File: src/rtl/alu_issue_unit_if.sv
// Bundle between the decode stage, the ALU and the writeback stage.
// The request/response handshakes and the ALU operand/result wires travel
// together so the issue unit takes a single bus port.
interface alu_issue_unit_if #(
  parameter int TAG_W = 5
);
  // Request side (from decode)
  logic             req_valid;
  logic             req_ready;
  logic [2:0]       req_funct3;
  logic             req_funct7b5;
  logic             req_is_imm;
  logic [31:0]      req_rs1;
  logic [31:0]      req_rs2;
  logic [31:0]      req_imm;
  logic [TAG_W-1:0] req_tag;

  // ALU side
  logic [31:0]      read_data1;
  logic [31:0]      read_data2;
  logic [3:0]       control_signal;
  logic [31:0]      result;
  logic             zero_bit;

  // Response side (to writeback)
  logic             rsp_valid;
  logic             rsp_ready;
  logic [31:0]      rsp_result;
  logic             rsp_zero;
  logic [TAG_W-1:0] rsp_tag;
  logic             rsp_err;

  // Environment: issues requests, models the ALU, consumes responses
  modport master (
    output req_valid, req_funct3, req_funct7b5, req_is_imm,
           req_rs1, req_rs2, req_imm, req_tag,
    input  req_ready,
    input  read_data1, read_data2, control_signal,
    output result, zero_bit,
    input  rsp_valid, rsp_result, rsp_zero, rsp_tag, rsp_err,
    output rsp_ready
  );

  // Issue unit
  modport slave (
    input  req_valid, req_funct3, req_funct7b5, req_is_imm,
           req_rs1, req_rs2, req_imm, req_tag,
    output req_ready,
    output read_data1, read_data2, control_signal,
    input  result, zero_bit,
    output rsp_valid, rsp_result, rsp_zero, rsp_tag, rsp_err,
    input  rsp_ready
  );
endinterface

File: src/rtl/alu_issue_unit.sv
// ALU issue unit: queues decoded R/I-type requests, maps funct3/funct7 to
// the 4-bit ALU control code, drives the ALU for ALU_LAT cycles and returns
// the captured result on a valid/ready response port, strictly in order.
// Optional feature macro: ALU_ISSUE_ILLEGAL_EN -- when defined, unsupported
// funct3 values are flagged and answered with rsp_err=1 without touching
// the ALU; when undefined they execute as ADD and rsp_err is tied low.
module alu_issue_unit #(
  parameter int DEPTH   = 4,
  parameter int ALU_LAT = 1,
  parameter int TAG_W   = 5
) (
  input  logic           clk,
  input  logic           rst_n,
  alu_issue_unit_if.slave bus
);
  localparam int AW = $clog2(DEPTH);
  localparam int CW = $clog2(ALU_LAT + 1);
  localparam logic [CW-1:0] CNT_INIT = CW'(ALU_LAT);
  localparam logic [CW-1:0] CNT_ONE  = CW'(1);
  localparam logic [AW:0]   PTR_ONE  = (AW+1)'(1);

  localparam logic [3:0] CTRL_AND = 4'b0000;
  localparam logic [3:0] CTRL_OR  = 4'b0001;
  localparam logic [3:0] CTRL_ADD = 4'b0010;
  localparam logic [3:0] CTRL_XOR = 4'b0100;
  localparam logic [3:0] CTRL_SLT = 4'b0101;
  localparam logic [3:0] CTRL_SUB = 4'b0110;

  typedef struct packed {
`ifdef ALU_ISSUE_ILLEGAL_EN
    logic             err;
`endif
    logic [3:0]       ctrl;
    logic [31:0]      op1;
    logic [31:0]      op2;
    logic [TAG_W-1:0] tag;
  } entry_t;

  typedef enum logic [1:0] {IDLE, WAIT, RESP} state_t;

  // FIFO storage and pointers (extra MSB distinguishes full from empty)
  entry_t          mem [DEPTH];
  entry_t          head_reg;
  entry_t          push_entry;
  logic [AW:0]     wr_ptr_reg;
  logic [AW:0]     rd_ptr_reg;
  logic            head_valid_reg;
  logic            full;
  logic            empty;
  logic            push;
  logic            pop;

  // Sequencer and registered outputs
  state_t           state_reg;
  logic [CW-1:0]    cnt_reg;
  logic [31:0]      read_data1_reg;
  logic [31:0]      read_data2_reg;
  logic [3:0]       ctrl_reg;
  logic [TAG_W-1:0] tag_reg;
  logic             rsp_valid_reg;
  logic [31:0]      rsp_result_reg;
  logic             rsp_zero_reg;
  logic [TAG_W-1:0] rsp_tag_reg;

  assign full  = (wr_ptr_reg[AW] != rd_ptr_reg[AW]) &&
                 (wr_ptr_reg[AW-1:0] == rd_ptr_reg[AW-1:0]);
  assign empty = (wr_ptr_reg == rd_ptr_reg);
  assign push  = bus.req_valid && !full;
  // head_reg is one cycle behind the pointers, so the head is only consumed
  // once head_valid_reg confirms it; IDLE is never entered sooner than two
  // cycles after a pop, which leaves time for both to catch up.
  assign pop   = (state_reg == IDLE) && head_valid_reg;

  // Decode the request into the ALU control code and the operand pair
  always_comb begin
    push_entry     = '0;
    push_entry.op1 = bus.req_rs1;
    push_entry.op2 = bus.req_is_imm ? bus.req_imm : bus.req_rs2;
    push_entry.tag = bus.req_tag;
    case (bus.req_funct3)
      3'b000:  push_entry.ctrl = (bus.req_funct7b5 && !bus.req_is_imm) ? CTRL_SUB : CTRL_ADD;
      3'b111:  push_entry.ctrl = CTRL_AND;
      3'b110:  push_entry.ctrl = CTRL_OR;
      3'b100:  push_entry.ctrl = CTRL_XOR;
      3'b010:  push_entry.ctrl = CTRL_SLT;
      default: begin
        // Shifts and SLTU are not handled by this ALU
        push_entry.ctrl = CTRL_ADD;
`ifdef ALU_ISSUE_ILLEGAL_EN
        push_entry.err  = 1'b1;
`endif
      end
    endcase
  end

  // Entry write and registered head read; unreset so it maps onto RAM
  always_ff @(posedge clk) begin
    if (push) begin
      mem[wr_ptr_reg[AW-1:0]] <= push_entry;
    end
    head_reg <= mem[rd_ptr_reg[AW-1:0]];
  end

  // FIFO pointer bookkeeping and head-valid tracking
  always_ff @(posedge clk or negedge rst_n) begin
    if (!rst_n) begin
      wr_ptr_reg     <= '0;
      rd_ptr_reg     <= '0;
      head_valid_reg <= 1'b0;
    end else begin
      if (push) begin
        wr_ptr_reg <= wr_ptr_reg + PTR_ONE;
      end
      if (pop) begin
        rd_ptr_reg <= rd_ptr_reg + PTR_ONE;
      end
      head_valid_reg <= !empty;
    end
  end

`ifdef ALU_ISSUE_ILLEGAL_EN
  logic rsp_err_reg;
`endif

  // Issue sequencer: pop, drive the ALU for ALU_LAT cycles, hold response
  always_ff @(posedge clk or negedge rst_n) begin
    if (!rst_n) begin
      state_reg      <= IDLE;
      cnt_reg        <= '0;
      read_data1_reg <= '0;
      read_data2_reg <= '0;
      ctrl_reg       <= '0;
      tag_reg        <= '0;
      rsp_valid_reg  <= 1'b0;
      rsp_result_reg <= '0;
      rsp_zero_reg   <= 1'b0;
      rsp_tag_reg    <= '0;
`ifdef ALU_ISSUE_ILLEGAL_EN
      rsp_err_reg    <= 1'b0;
`endif
    end else begin
      case (state_reg)
        IDLE: begin
          if (pop) begin
`ifdef ALU_ISSUE_ILLEGAL_EN
            if (head_reg.err) begin
              // Answer directly; ALU operands keep their previous values
              rsp_valid_reg  <= 1'b1;
              rsp_result_reg <= '0;
              rsp_zero_reg   <= 1'b0;
              rsp_tag_reg    <= head_reg.tag;
              rsp_err_reg    <= 1'b1;
              state_reg      <= RESP;
            end else
`endif
            begin
              read_data1_reg <= head_reg.op1;
              read_data2_reg <= head_reg.op2;
              ctrl_reg       <= head_reg.ctrl;
              tag_reg        <= head_reg.tag;
              cnt_reg        <= CNT_INIT;
              state_reg      <= WAIT;
            end
          end
        end
        WAIT: begin
          if (cnt_reg == CNT_ONE) begin
            rsp_valid_reg  <= 1'b1;
            rsp_result_reg <= bus.result;
            rsp_zero_reg   <= bus.zero_bit;
            rsp_tag_reg    <= tag_reg;
`ifdef ALU_ISSUE_ILLEGAL_EN
            rsp_err_reg    <= 1'b0;
`endif
            state_reg      <= RESP;
          end else begin
            cnt_reg <= cnt_reg - CNT_ONE;
          end
        end
        RESP: begin
          if (bus.rsp_ready) begin
            rsp_valid_reg <= 1'b0;
            state_reg     <= IDLE;
          end
        end
        default: state_reg <= IDLE;
      endcase
    end
  end

  assign bus.req_ready      = !full;
  assign bus.read_data1     = read_data1_reg;
  assign bus.read_data2     = read_data2_reg;
  assign bus.control_signal = ctrl_reg;
  assign bus.rsp_valid      = rsp_valid_reg;
  assign bus.rsp_result     = rsp_result_reg;
  assign bus.rsp_zero       = rsp_zero_reg;
  assign bus.rsp_tag        = rsp_tag_reg;
`ifdef ALU_ISSUE_ILLEGAL_EN
  assign bus.rsp_err        = rsp_err_reg;
`else
  assign bus.rsp_err        = 1'b0;
`endif
endmodule
File: src/flat_wrapper.sv
// flat-port wrapper written by rule: the top's interface ports become plain ports
module alu_issue_unit_flat 
#(
  parameter int DEPTH   = 4,
  parameter int ALU_LAT = 1,
  parameter int TAG_W   = 5
)
  (clk, rst_n, bus_req_valid, bus_req_funct3, bus_req_funct7b5, bus_req_is_imm, bus_req_rs1, bus_req_rs2, bus_req_imm, bus_req_tag, bus_req_ready, bus_read_data1, bus_read_data2, bus_control_signal, bus_result, bus_zero_bit, bus_rsp_valid, bus_rsp_result, bus_rsp_zero, bus_rsp_tag, bus_rsp_err, bus_rsp_ready);
  alu_issue_unit_if #(.TAG_W(TAG_W)) bus_i ();
  input  logic clk;
  input  logic rst_n;
  input wire logic [$bits(bus_i.req_valid)-1:0] bus_req_valid;
  input wire logic [$bits(bus_i.req_funct3)-1:0] bus_req_funct3;
  input wire logic [$bits(bus_i.req_funct7b5)-1:0] bus_req_funct7b5;
  input wire logic [$bits(bus_i.req_is_imm)-1:0] bus_req_is_imm;
  input wire logic [$bits(bus_i.req_rs1)-1:0] bus_req_rs1;
  input wire logic [$bits(bus_i.req_rs2)-1:0] bus_req_rs2;
  input wire logic [$bits(bus_i.req_imm)-1:0] bus_req_imm;
  input wire logic [$bits(bus_i.req_tag)-1:0] bus_req_tag;
  output wire logic [$bits(bus_i.req_ready)-1:0] bus_req_ready;
  output wire logic [$bits(bus_i.read_data1)-1:0] bus_read_data1;
  output wire logic [$bits(bus_i.read_data2)-1:0] bus_read_data2;
  output wire logic [$bits(bus_i.control_signal)-1:0] bus_control_signal;
  input wire logic [$bits(bus_i.result)-1:0] bus_result;
  input wire logic [$bits(bus_i.zero_bit)-1:0] bus_zero_bit;
  output wire logic [$bits(bus_i.rsp_valid)-1:0] bus_rsp_valid;
  output wire logic [$bits(bus_i.rsp_result)-1:0] bus_rsp_result;
  output wire logic [$bits(bus_i.rsp_zero)-1:0] bus_rsp_zero;
  output wire logic [$bits(bus_i.rsp_tag)-1:0] bus_rsp_tag;
  output wire logic [$bits(bus_i.rsp_err)-1:0] bus_rsp_err;
  input wire logic [$bits(bus_i.rsp_ready)-1:0] bus_rsp_ready;
  assign bus_i.req_valid = bus_req_valid;
  assign bus_i.req_funct3 = bus_req_funct3;
  assign bus_i.req_funct7b5 = bus_req_funct7b5;
  assign bus_i.req_is_imm = bus_req_is_imm;
  assign bus_i.req_rs1 = bus_req_rs1;
  assign bus_i.req_rs2 = bus_req_rs2;
  assign bus_i.req_imm = bus_req_imm;
  assign bus_i.req_tag = bus_req_tag;
  assign bus_req_ready = bus_i.req_ready;
  assign bus_read_data1 = bus_i.read_data1;
  assign bus_read_data2 = bus_i.read_data2;
  assign bus_control_signal = bus_i.control_signal;
  assign bus_i.result = bus_result;
  assign bus_i.zero_bit = bus_zero_bit;
  assign bus_rsp_valid = bus_i.rsp_valid;
  assign bus_rsp_result = bus_i.rsp_result;
  assign bus_rsp_zero = bus_i.rsp_zero;
  assign bus_rsp_tag = bus_i.rsp_tag;
  assign bus_rsp_err = bus_i.rsp_err;
  assign bus_i.rsp_ready = bus_rsp_ready;
  alu_issue_unit #(.DEPTH(DEPTH), .ALU_LAT(ALU_LAT), .TAG_W(TAG_W)) u_core (.clk(clk), .rst_n(rst_n), .bus(bus_i));
endmodule
File: config.mk
export PLATFORM = ihp-sg13g2
export DESIGN_NAME = alu_issue_unit_flat
export DESIGN_NICKNAME = d
export VERILOG_FILES = /design/src/rtl/alu_issue_unit_if.sv /design/src/rtl/alu_issue_unit.sv /design/src/flat_wrapper.sv
export SDC_FILE = /design/constraint.sdc
export NUM_CORES = 1
export LEC_CHECK = 0
export ABC_CLOCK_PERIOD_IN_PS = 1100
export BUFFER_PORTS_ARGS = -buffer_cell sg13g2_buf_2
export CAP_MARGIN = 20
export CORE_MARGIN = 24
export CORE_UTILIZATION = 45
export DETAILED_ROUTE_END_ITERATION = 10
export PLACE_DENSITY = 0.67
export SYNTH_ARGS = -nofsm -noshare
export SYNTH_HDL_FRONTEND = slang
export SYNTH_SLANG_ARGS = --single-unit
File: constraint.sdc
create_clock -name clk -period 1.1 [get_ports clk]
set_input_delay 0.275 -clock clk [delete_from_list [all_inputs] [get_ports clk]]
set_output_delay 0.275 -clock clk [all_outputs]
set_load 0.1 [all_outputs]
Yosys cells after proc, flatten, opt, wreduce, memory -nomap -nowiden
Memory sizes are Yosys's and may differ from the RTL's. A register that Yosys moved wholly into a read port is not among the register bits.
Index checks and enable logic that the tools add are counted.
W data, S select, Z words.
- RAM bits: 292
- bits in registers: 122
- logic and storage cells: 60
- memories: 1
- output and inout bits: 109
- input port bits: 143
- muxes and demuxes: 15
- reduce and logical (&&, ||, !) cells: 16
- eq/ne operators: 12
- add/subtract/negate cells: 3
- memories (name ; words ; width ; read ports ; clocked after Yosys merged registers in ; write ports ; line ; text):
    u_core.mem ; 4 ; 73 ; 1 ; 1 ; 1 ; alu_issue_unit.sv:42 ; entry_t mem [DEPTH];
- operators by type and width (cell ; number):
    $mux W32 ; 1
    $pmux W4 S5 ; 1
    $eq A3 B3 Y1 const B ; 3
    $add A3 B1 Y3 const B ; 2
    $mux W1 ; 6
    $mux W2 ; 3
    $pmux W2 S3 ; 1
    $reduce_and A2 Y1 ; 3
    $reduce_and A3 Y1 ; 2
    $logic_and A1 B1 Y1 ; 4
    $ne A2 B1 Y1 const B ; 2
    $pmux W1 S2 ; 2
    $reduce_bool A2 Y1 ; 2
    $eq A3 B2 Y1 const B ; 1
    $eq A3 B3 Y1 ; 1
    $logic_not A1 Y1 ; 3
    $logic_not A3 Y1 ; 1
    $mux W3 ; 1
    $eq A2 B1 Y1 const B ; 1
    $eq A2 B2 Y1 ; 1
    $eq A2 B2 Y1 const B ; 1
    $logic_not A2 Y1 ; 1
    $ne A2 B2 Y1 const B ; 1
    $ne A1 B1 Y1 ; 1
    $sub A1 B1 Y1 const B ; 1

Depth between registers and ports, before layout
Gate-level depths: netlist of the first run.
- word-level depth: 6
- depth in mapped cells: 8
- depth with buffers taken out: 4

Worst setup path after synthesis of the first run
No wires, ideal clock.
- path type: flip-flop to flip-flop
- start: register u_core.wr_ptr_reg[2]
- end: memory u_core.mem[0][69] (netlist name)
- setup slack: -568 ps
- stages on the path, launching flop included: 5
- buffers on the path: 0
- required time: 981 ps
- setup time: 119 ps
- data arrival time: 1549 ps
- clock period less this slack: 1668 ps
- path through: dfrbpq_1 xor2_1 nand3_1 and3_1 a21o_1
- word-level cells in the longest chain between the ends: 6
- ends and longest elaborated chain (item ; line ; text):
    from (decl) ; alu_issue_unit.sv:45 ; logic [AW:0] wr_ptr_reg;
    from (signal assigned) ; alu_issue_unit.sv:112 ; wr_ptr_reg <= wr_ptr_reg + PTR_ONE;
    $ne A1 B1 Y1 ; alu_issue_unit.sv:65 ; assign full = (wr_ptr_reg[AW] != rd_ptr_reg[AW]) &&
    $logic_and A1 B1 Y1 ; alu_issue_unit.sv:65 ;
    $logic_not A1 Y1 ; -- ;
    net bus_req_ready ; flat_wrapper.sv:20 ; output wire logic [$bits(bus_i.req_ready)-1:0] bus_req_ready;
    $logic_and A1 B1 Y1 ; alu_issue_unit.sv:68 ; assign push = bus.req_valid && !full;
    $mux W1 ; alu_issue_unit.sv:98 ; if (push) begin
    $mux W1 (implied by the code) ; alu_issue_unit.sv:99 ; mem[wr_ptr_reg[AW-1:0]] <= push_entry;
    to (decl) ; alu_issue_unit.sv:42 ;
The timed path passes the listed nets, and every way through them passes these cells.

Worst setup path in the final report of the first run
- start: register u_core.wr_ptr_reg[1]
- end: register u_core.head_valid_reg
- word-level cells in the longest chain between the ends: 2
- ends and longest elaborated chain (item ; line ; text):
    $eq A3 B3 Y1 ; alu_issue_unit.sv:67 ; assign empty = (wr_ptr_reg == rd_ptr_reg);
    $logic_not A1 Y1 ; alu_issue_unit.sv:117 ; head_valid_reg <= !empty;
    to (signal assigned) ; alu_issue_unit.sv:117 ;
    to (decl) ; alu_issue_unit.sv:47 ; logic head_valid_reg;
No other way between the ends.
A chain may end at the register's enable or synchronous reset.

==> impl_metrics.py, run 1 <==
metrics = {
    "floorplan": {
        "fp.coreArea_mm2": 0.0776,
        "die_area_mm2": 0.109,
        "fp.dieW_um": 330,
        "tapCellCount": 0,
        "io_pins": 252,
        "die_h_um": 330,
        "row_count": 73,
        "start_util_pct": 46.0,
    },
    "grt": {
        "track_usage_pct": 7.66,
        "antenna_found_initial": 0,
        "grt_pass1_wl_um": 96300,
        "first_global_vias": 13200,
        "grt_max_degree": 17,
        "grt_overflow": 0,
    },
    "setup_path": {
        "critPathMaxFanout": 2,
        "r2r_cells": 14,
        "cp_common_cell": "buf_1",
        "timing.rr.end": "u_core.head_valid_reg",
        "cp_top_family": "buffers and inverters",
        "crit_required_ns": 1.28,
        "path_buf_inv": 12,
        "crit_slowest_cell": "dfrbpq_2",
        "r2r-start": "u_core.wr_ptr_reg[1]",
        "critPathLaunchType": "flop",
        "cpPeakStageDelay_ns": 0.18,
        "ff2ff_setup_slack_ns": -0.24,
        "path_cells": "buf_2 -> xnor2_1 -> buf_1 -> buf_1 -> buf_1 -> buf_2 -> buf_2 -> buf_2 -> buf_1 -> buf_1 -> buf_1 -> buf_1 -> buf_1 -> nand3b_1",
        "worstSetupPathType": "flop to flop",
        "critical_path_arrival_ns": 1.52,
        "critPathCaptureType": "flop",
    },
    "layout": {
        "largest_register_ffs": 288,
        "layout-drive-gt1-share_pct": 31.2,
        "final_cell_mix": "dfrbpq_1, tiehi, mux2_1, buf_2, buf_16",
        "finish.net_count": 2310,
        "final_core_util_pct": 64.2,
        "fin_area_mm2": 0.0498,
        "nFillCells": 3326,
        "seqCellArea_mm2": 0.0236,
        "multi_input_area_mm2": 0.0115,
        "final_common_cell": "dfrbpq_1",
        "area_delta_synth_final_pct": 39.5,
        "antenna_cells": 0,
    },
    "sta": {
        "hold_viol_final": 0,
        "timing.final.ws_setup_ns": -0.244,
        "report.final.slew_viol_count": 0,
        "setup_viol": 291,
        "slew_headroom_pct": 88.8,
        "layout_min_cycle_time_ns": 1.34,
        "drv_fanout": 1,
        "tightest_slew_ns": 0.282,
        "finalCritPeriodShare_pct": 122,
        "fmax_mhz": 744,
        "skew_ns": 0.00873,
        "rsz0062_at_grt": "true",
    },
    "clock_tree": {
        "clock-sinks": 481,
        "clock_latency_ns": 0.32,
        "cts_max_level": 4,
        "clockBufferDepth": 3,
        "root_buffer": "buf_16",
        "numCtsBuffers": 78,
        "clkTransAtPathRegs_ns": 0.03,
        "cts_tree": "done",
    },
    "routing": {
        "drtAntennaViolNets": 0,
        "post-route-drc-count": 0,
        "drt_wl_total_um": 65500,
        "dr.first_iter.drc_count": 380,
        "wl_per_cell_um": 30.2,
        "drtPass1Iterations": 4,
        "via_per_inst": 5.43,
        "route.vias.total": 11800,
    },
    "logic_synthesis": {
        "synth.distinct_cells": 27,
        "synth_area_mm2": 0.0357,
        "yosys.area.top_type": "dfrbpq_1",
        "synth_top_area_share_pct": 66.0,
        "syn_area_per_cell_um2": 27.7,
        "synth_seq_cells": 481,
        "yosys-top-cells-area": "dfrbpq_1, mux2_1, mux4_1, a21oi_1, nor2_1",
        "ys_seq_area_share_pct": 66.0,
        "synth_cells": 1290,
        "synth_warnings": 1,
    },
    "run_status": {
        "violations": "max-fanout violations, negative setup slack",
        "status": "finished with violations",
    },
    "place": {
        "place_area_mm2": 0.0426,
        "gp_congestion": 0.532,
        "port_buffers": 249,
        "dp_hpwl_um": 48200,
    },
    "hold_path": {
        "hp-class": "primary input to flop",
        "hold_path_depth": 2,
        "hold_end": "u_core.bus.rsp_result[15]",
        "holdCritStartpoint": "bus_result[15]",
    },
    "power": {
        "ir_drop_uv": 23900,
        "leakage_uw": 2.25,
        "p_per_area_mw_per_mm2": 1670,
    },
    "job": {
        "drv_cap": 0,
    },
}
cell usage after synthesis, drive strengths merged:
library cell,count
buf,86
nor3,4
and2,1
nor2,68
nor2b,38
tiehi,1
xnor2,5
or2,1
inv,37
and3,1
nand2,40
a21o,3
dfrbpq,481
mux2,297
mux4,72
xor2,3
o21ai,37
nand2b,4
a21oi,105
nand3b,3
nand3,2
tielo,1
layout make-up:
class	instances	area share, %
Tie cell	362	5.27
Inverter	37	0.404
Sequential cell	481	47.3
Clock buffer	82	7.47
Clock inverter	1	0.0109
Multi-Input combinational cell	684	23.1
Timing Repair Buffer	523	16.4
per-stage QoR:
stage	TNS [ns]	setup WS [ns]	cells	total power, uW	hold WS [ns]
floorplan	-5.71	-0.549	1650	56600	0.262
global placement	-24.06	-0.178	2040	62900	0.271
detailed placement	-28.48	-0.223	2040	63400	0.276
CTS	-17.32	-0.234	2162	81800	0.0940
global route	-50.98	-0.339	2170	86400	0.0880
finish	-34.48	-0.244	2170	83300	0.151
layer usage:
metal,global-route usage [%],vias to the layer above,wire (um),part of all wire [%]
Metal1,-,6443,-,-
Metal2,18.7,5244,36400,56
Metal3,12.5,89,28500,44
Metal4,0,0,615,0.94
Metal5,0,-,0,0
how the worst max path moves through the flow:
stage	start	depth (start not counted)	to	slack (ns)
floorplan	u_core.wr_ptr_reg[2]	4	u_core.mem[0][69]	-0.55
global placement	u_core.wr_ptr_reg[2]	6	u_core.mem[0][25]	-0.18
detailed placement	u_core.wr_ptr_reg[2]	6	u_core.mem[0][21]	-0.22
CTS	u_core.wr_ptr_reg[0]	5	bus_req_ready	-0.23
global route	u_core.wr_ptr_reg[1]	6	bus_req_ready	-0.34
finish	u_core.wr_ptr_reg[1]	14	u_core.head_valid_reg	-0.24
what timing repair did:
item                                    in CTS  in global routing
hold buffers                                 0                  0
setup buffers                               39                 18
pin swaps                                    5                 12
endpoints found under the setup margin     287                371
resized for setup                          172                213
kinds of logic after synthesis:
family                 count (synthesis)  share of synthesized area, %
AO/OA/AOI/OAI                        145                          3.73
XOR/XNOR                               8                         0.325
buffers and inverters                123                          3.53
flip-flops                           481                          66.0
multiplexers                         369                          22.8
other                                  2                        0.0406
AND/OR/NAND/NOR                      162                          3.62
where the power goes:
part | internal (uW) | switching [uW] | total, uW
registers | 36000 | 2920 | 38900
logic | 14500 | 13900 | 28400
clock network | 10800 | 5170 | 16000
Power figures use the tool's default switching activity.
==> run 2: changes to the inputs <==
--- a/config.mk
+++ b/config.mk
@@ -8,6 +8,7 @@
 export ABC_CLOCK_PERIOD_IN_PS = 1100
 export BUFFER_PORTS_ARGS = -buffer_cell sg13g2_buf_2
 export CAP_MARGIN = 20
+export CORE_ASPECT_RATIO = 1.1
 export CORE_MARGIN = 24
 export CORE_UTILIZATION = 45
 export DETAILED_ROUTE_END_ITERATION = 10
==> run 2 against run 1 <==
  * The run still ends with max-fanout violations, negative setup slack unresolved
  * Sequential share of layout area is 1.6 points higher
  * Die area hardly changed
  * Cell count is 1.2% lower
  * Largest cell class unchanged
  * Via count is 1.1% lower
  * Clock skew is 0.0018 ns lower
  * Power is 2.6% lower
  * Cell area is 3.2% lower
  * Combinational power is 7% lower
  * Flip-flop and latch count stayed put
  * Non-clock buffer count is 26 lower
==> impl_metrics.py, run 2 (synthesis results as in run 1) <==
metrics = {
    "grt": {
        "grt_max_degree": 17,
        "first_global_vias": 13000,
        "grt_overflow": 0,
        "antenna_found_initial": 0,
        "grt_pass1_wl_um": 94700,
        "track_usage_pct": 7.50,
    },
    "setup_path": {
        "critical_path_arrival_ns": 1.11,
        "critPathLaunchType": "flop",
        "r2r-start": "u_core.wr_ptr_reg[2]",
        "crit_required_ns": 0.82,
        "timing.rr.end": "u_core.mem[1][35]",
        "critPathMaxFanout": 2,
        "r2r_cells": 9,
        "ff2ff_setup_slack_ns": -0.08,
        "worstSetupPathType": "flop to output pin",
        "critPathCaptureType": "output pin",
    },
    "sta": {
        "timing.final.ws_setup_ns": -0.284,
        "layout_min_cycle_time_ns": 1.38,
        "report.final.slew_viol_count": 0,
        "finalCritPeriodShare_pct": 126,
        "tightest_slew_ns": 0.266,
        "setup_viol": 230,
        "drv_fanout": 1,
        "tns_ns": -7.47,
        "skew_ns": 0.00695,
        "hold_viol_final": 0,
        "slew_headroom_pct": 89.4,
        "fmax_mhz": 723,
        "rsz0062_at_grt": "true",
    },
    "clock_tree": {
        "clkTransAtPathRegs_ns": 0.02,
        "clockBufferDepth": 3,
        "root_buffer": "buf_16",
        "numCtsBuffers": 78,
        "cts_tree": "done",
        "clock_latency_ns": 0.32,
        "cts_max_level": 4,
        "ctsHoldBuffers": 0,
        "clock-sinks": 481,
    },
    "layout": {
        "area_delta_synth_final_pct": 35.0,
        "seqCellArea_mm2": 0.0236,
        "multi_input_area_mm2": 0.0109,
        "final_common_cell": "dfrbpq_1",
        "largest_register_ffs": 288,
        "nFillCells": 3538,
        "final_cell_mix": "dfrbpq_1, tiehi, mux2_1, buf_2, buf_16",
        "antenna_cells": 0,
        "finish.net_count": 2284,
        "final_cells": 2144,
        "layout-drive-gt1-share_pct": 24.0,
        "final_core_util_pct": 61.7,
    },
    "hold_path": {
        "hold_end": "u_core.bus.rsp_result[8]",
        "hp-class": "primary input to flop",
        "hold_path_depth": 2,
        "holdCritStartpoint": "bus_result[8]",
    },
    "routing": {
        "post-route-drc-count": 0,
        "drt_wl_total_um": 63000,
        "route.vias.total": 11600,
        "drtPass1Iterations": 6,
        "wl_metal4_um": 513,
        "drtAntennaViolNets": 0,
        "via_per_inst": 5.43,
        "wl_per_cell_um": 29.4,
        "wl_metal3_um": 27800,
        "dr.first_iter.drc_count": 336,
        "metal2_length_um": 34800,
    },
    "place": {
        "place_ws_ns": -0.132,
        "dp_hpwl_um": 47600,
        "placed_cells": 2037,
        "gp_congestion": 0.535,
        "port_buffers": 249,
    },
    "job": {
        "drv_cap": 0,
    },
    "power": {
        "p_per_area_mw_per_mm2": 1680,
        "leakage_uw": 2.33,
        "ir_drop_uv": 69300,
    },
    "floorplan": {
        "die_area_mm2": 0.109,
        "fp.dieW_um": 317,
        "tapCellCount": 0,
        "start_util_pct": 45.7,
        "die_h_um": 343,
        "io_pins": 252,
        "row_count": 77,
        "fp.coreArea_mm2": 0.0781,
    },
    "run_status": {
        "violations": "max-fanout violations, negative setup slack",
        "status": "finished with violations",
    },
}
## run 2: critical path, stage by stage, from the launching register on
cell and delay (ns):
dfrbpq_2 0.19, xor2_1 0.11, buf_2 0.10, buf_2 0.07
nand3_1 0.11, buf_8 0.12, buf_16 0.09
## run 2: where the power goes
| group | internal, uW | switching (uW) |
|---|---|---|
| logic | 13200 | 13300 |
| clock network | 10800 | 5160 |
| registers | 36000 | 2730 |
## run 2: per-layer routing
metal / track usage [%] / part of all wire (%)
Metal5: 0 / 0
Metal3: 12.2 / 44
Metal2: 18.3 / 55
Metal4: 0 / 0.81
## run 2: area by class of cell
| type | instances | share of cell area, % |
|---|---|---|
| tie cells | 362 | 5.45 |
| flip-flops and latches | 481 | 48.9 |
| clock buffers | 82 | 7.72 |
| clock inverters | 1 | 0.0113 |
| multi-input cells | 684 | 22.7 |
| repair buffers | 497 | 14.8 |
| inverters | 37 | 0.418 |
## run 2: how the worst max path moves through the flow
stage	start	endpoint	cells past startpoint
5_1_grt	u_core.wr_ptr_reg[1]	bus_req_ready	5
2_1_floorplan	u_core.wr_ptr_reg[2]	u_core.mem[0][69]	4
3_3_place_gp	bus_req_valid	u_core.mem[2][18]	8
4_1_cts	u_core.wr_ptr_reg[2]	bus_req_ready	6
6_report	u_core.wr_ptr_reg[2]	bus_req_ready	6
3_5_place_dp	bus_req_valid	u_core.mem[2][27]	8
## run 2: repair_timing
item	4_1_cts	5_1_grt
resized for setup	122	18
setup buffers	19	6
endpoints found under the setup margin	292	302
pin swaps	3	4
## run 2: per-stage QoR
| step | instance area (um2) | total power (uW) | hold WS, ns |
|---|---|---|---|
| after global placement | 42700 | 63200 | 0.272 |
| after global routing | 48200 | 84300 | 0.0849 |
| after floorplan | 38500 | 56600 | 0.262 |
| after CTS | 48000 | 81600 | 0.0874 |
| after detailed placement | 42700 | 63700 | 0.275 |
| final | 48200 | 81200 | 0.149 |
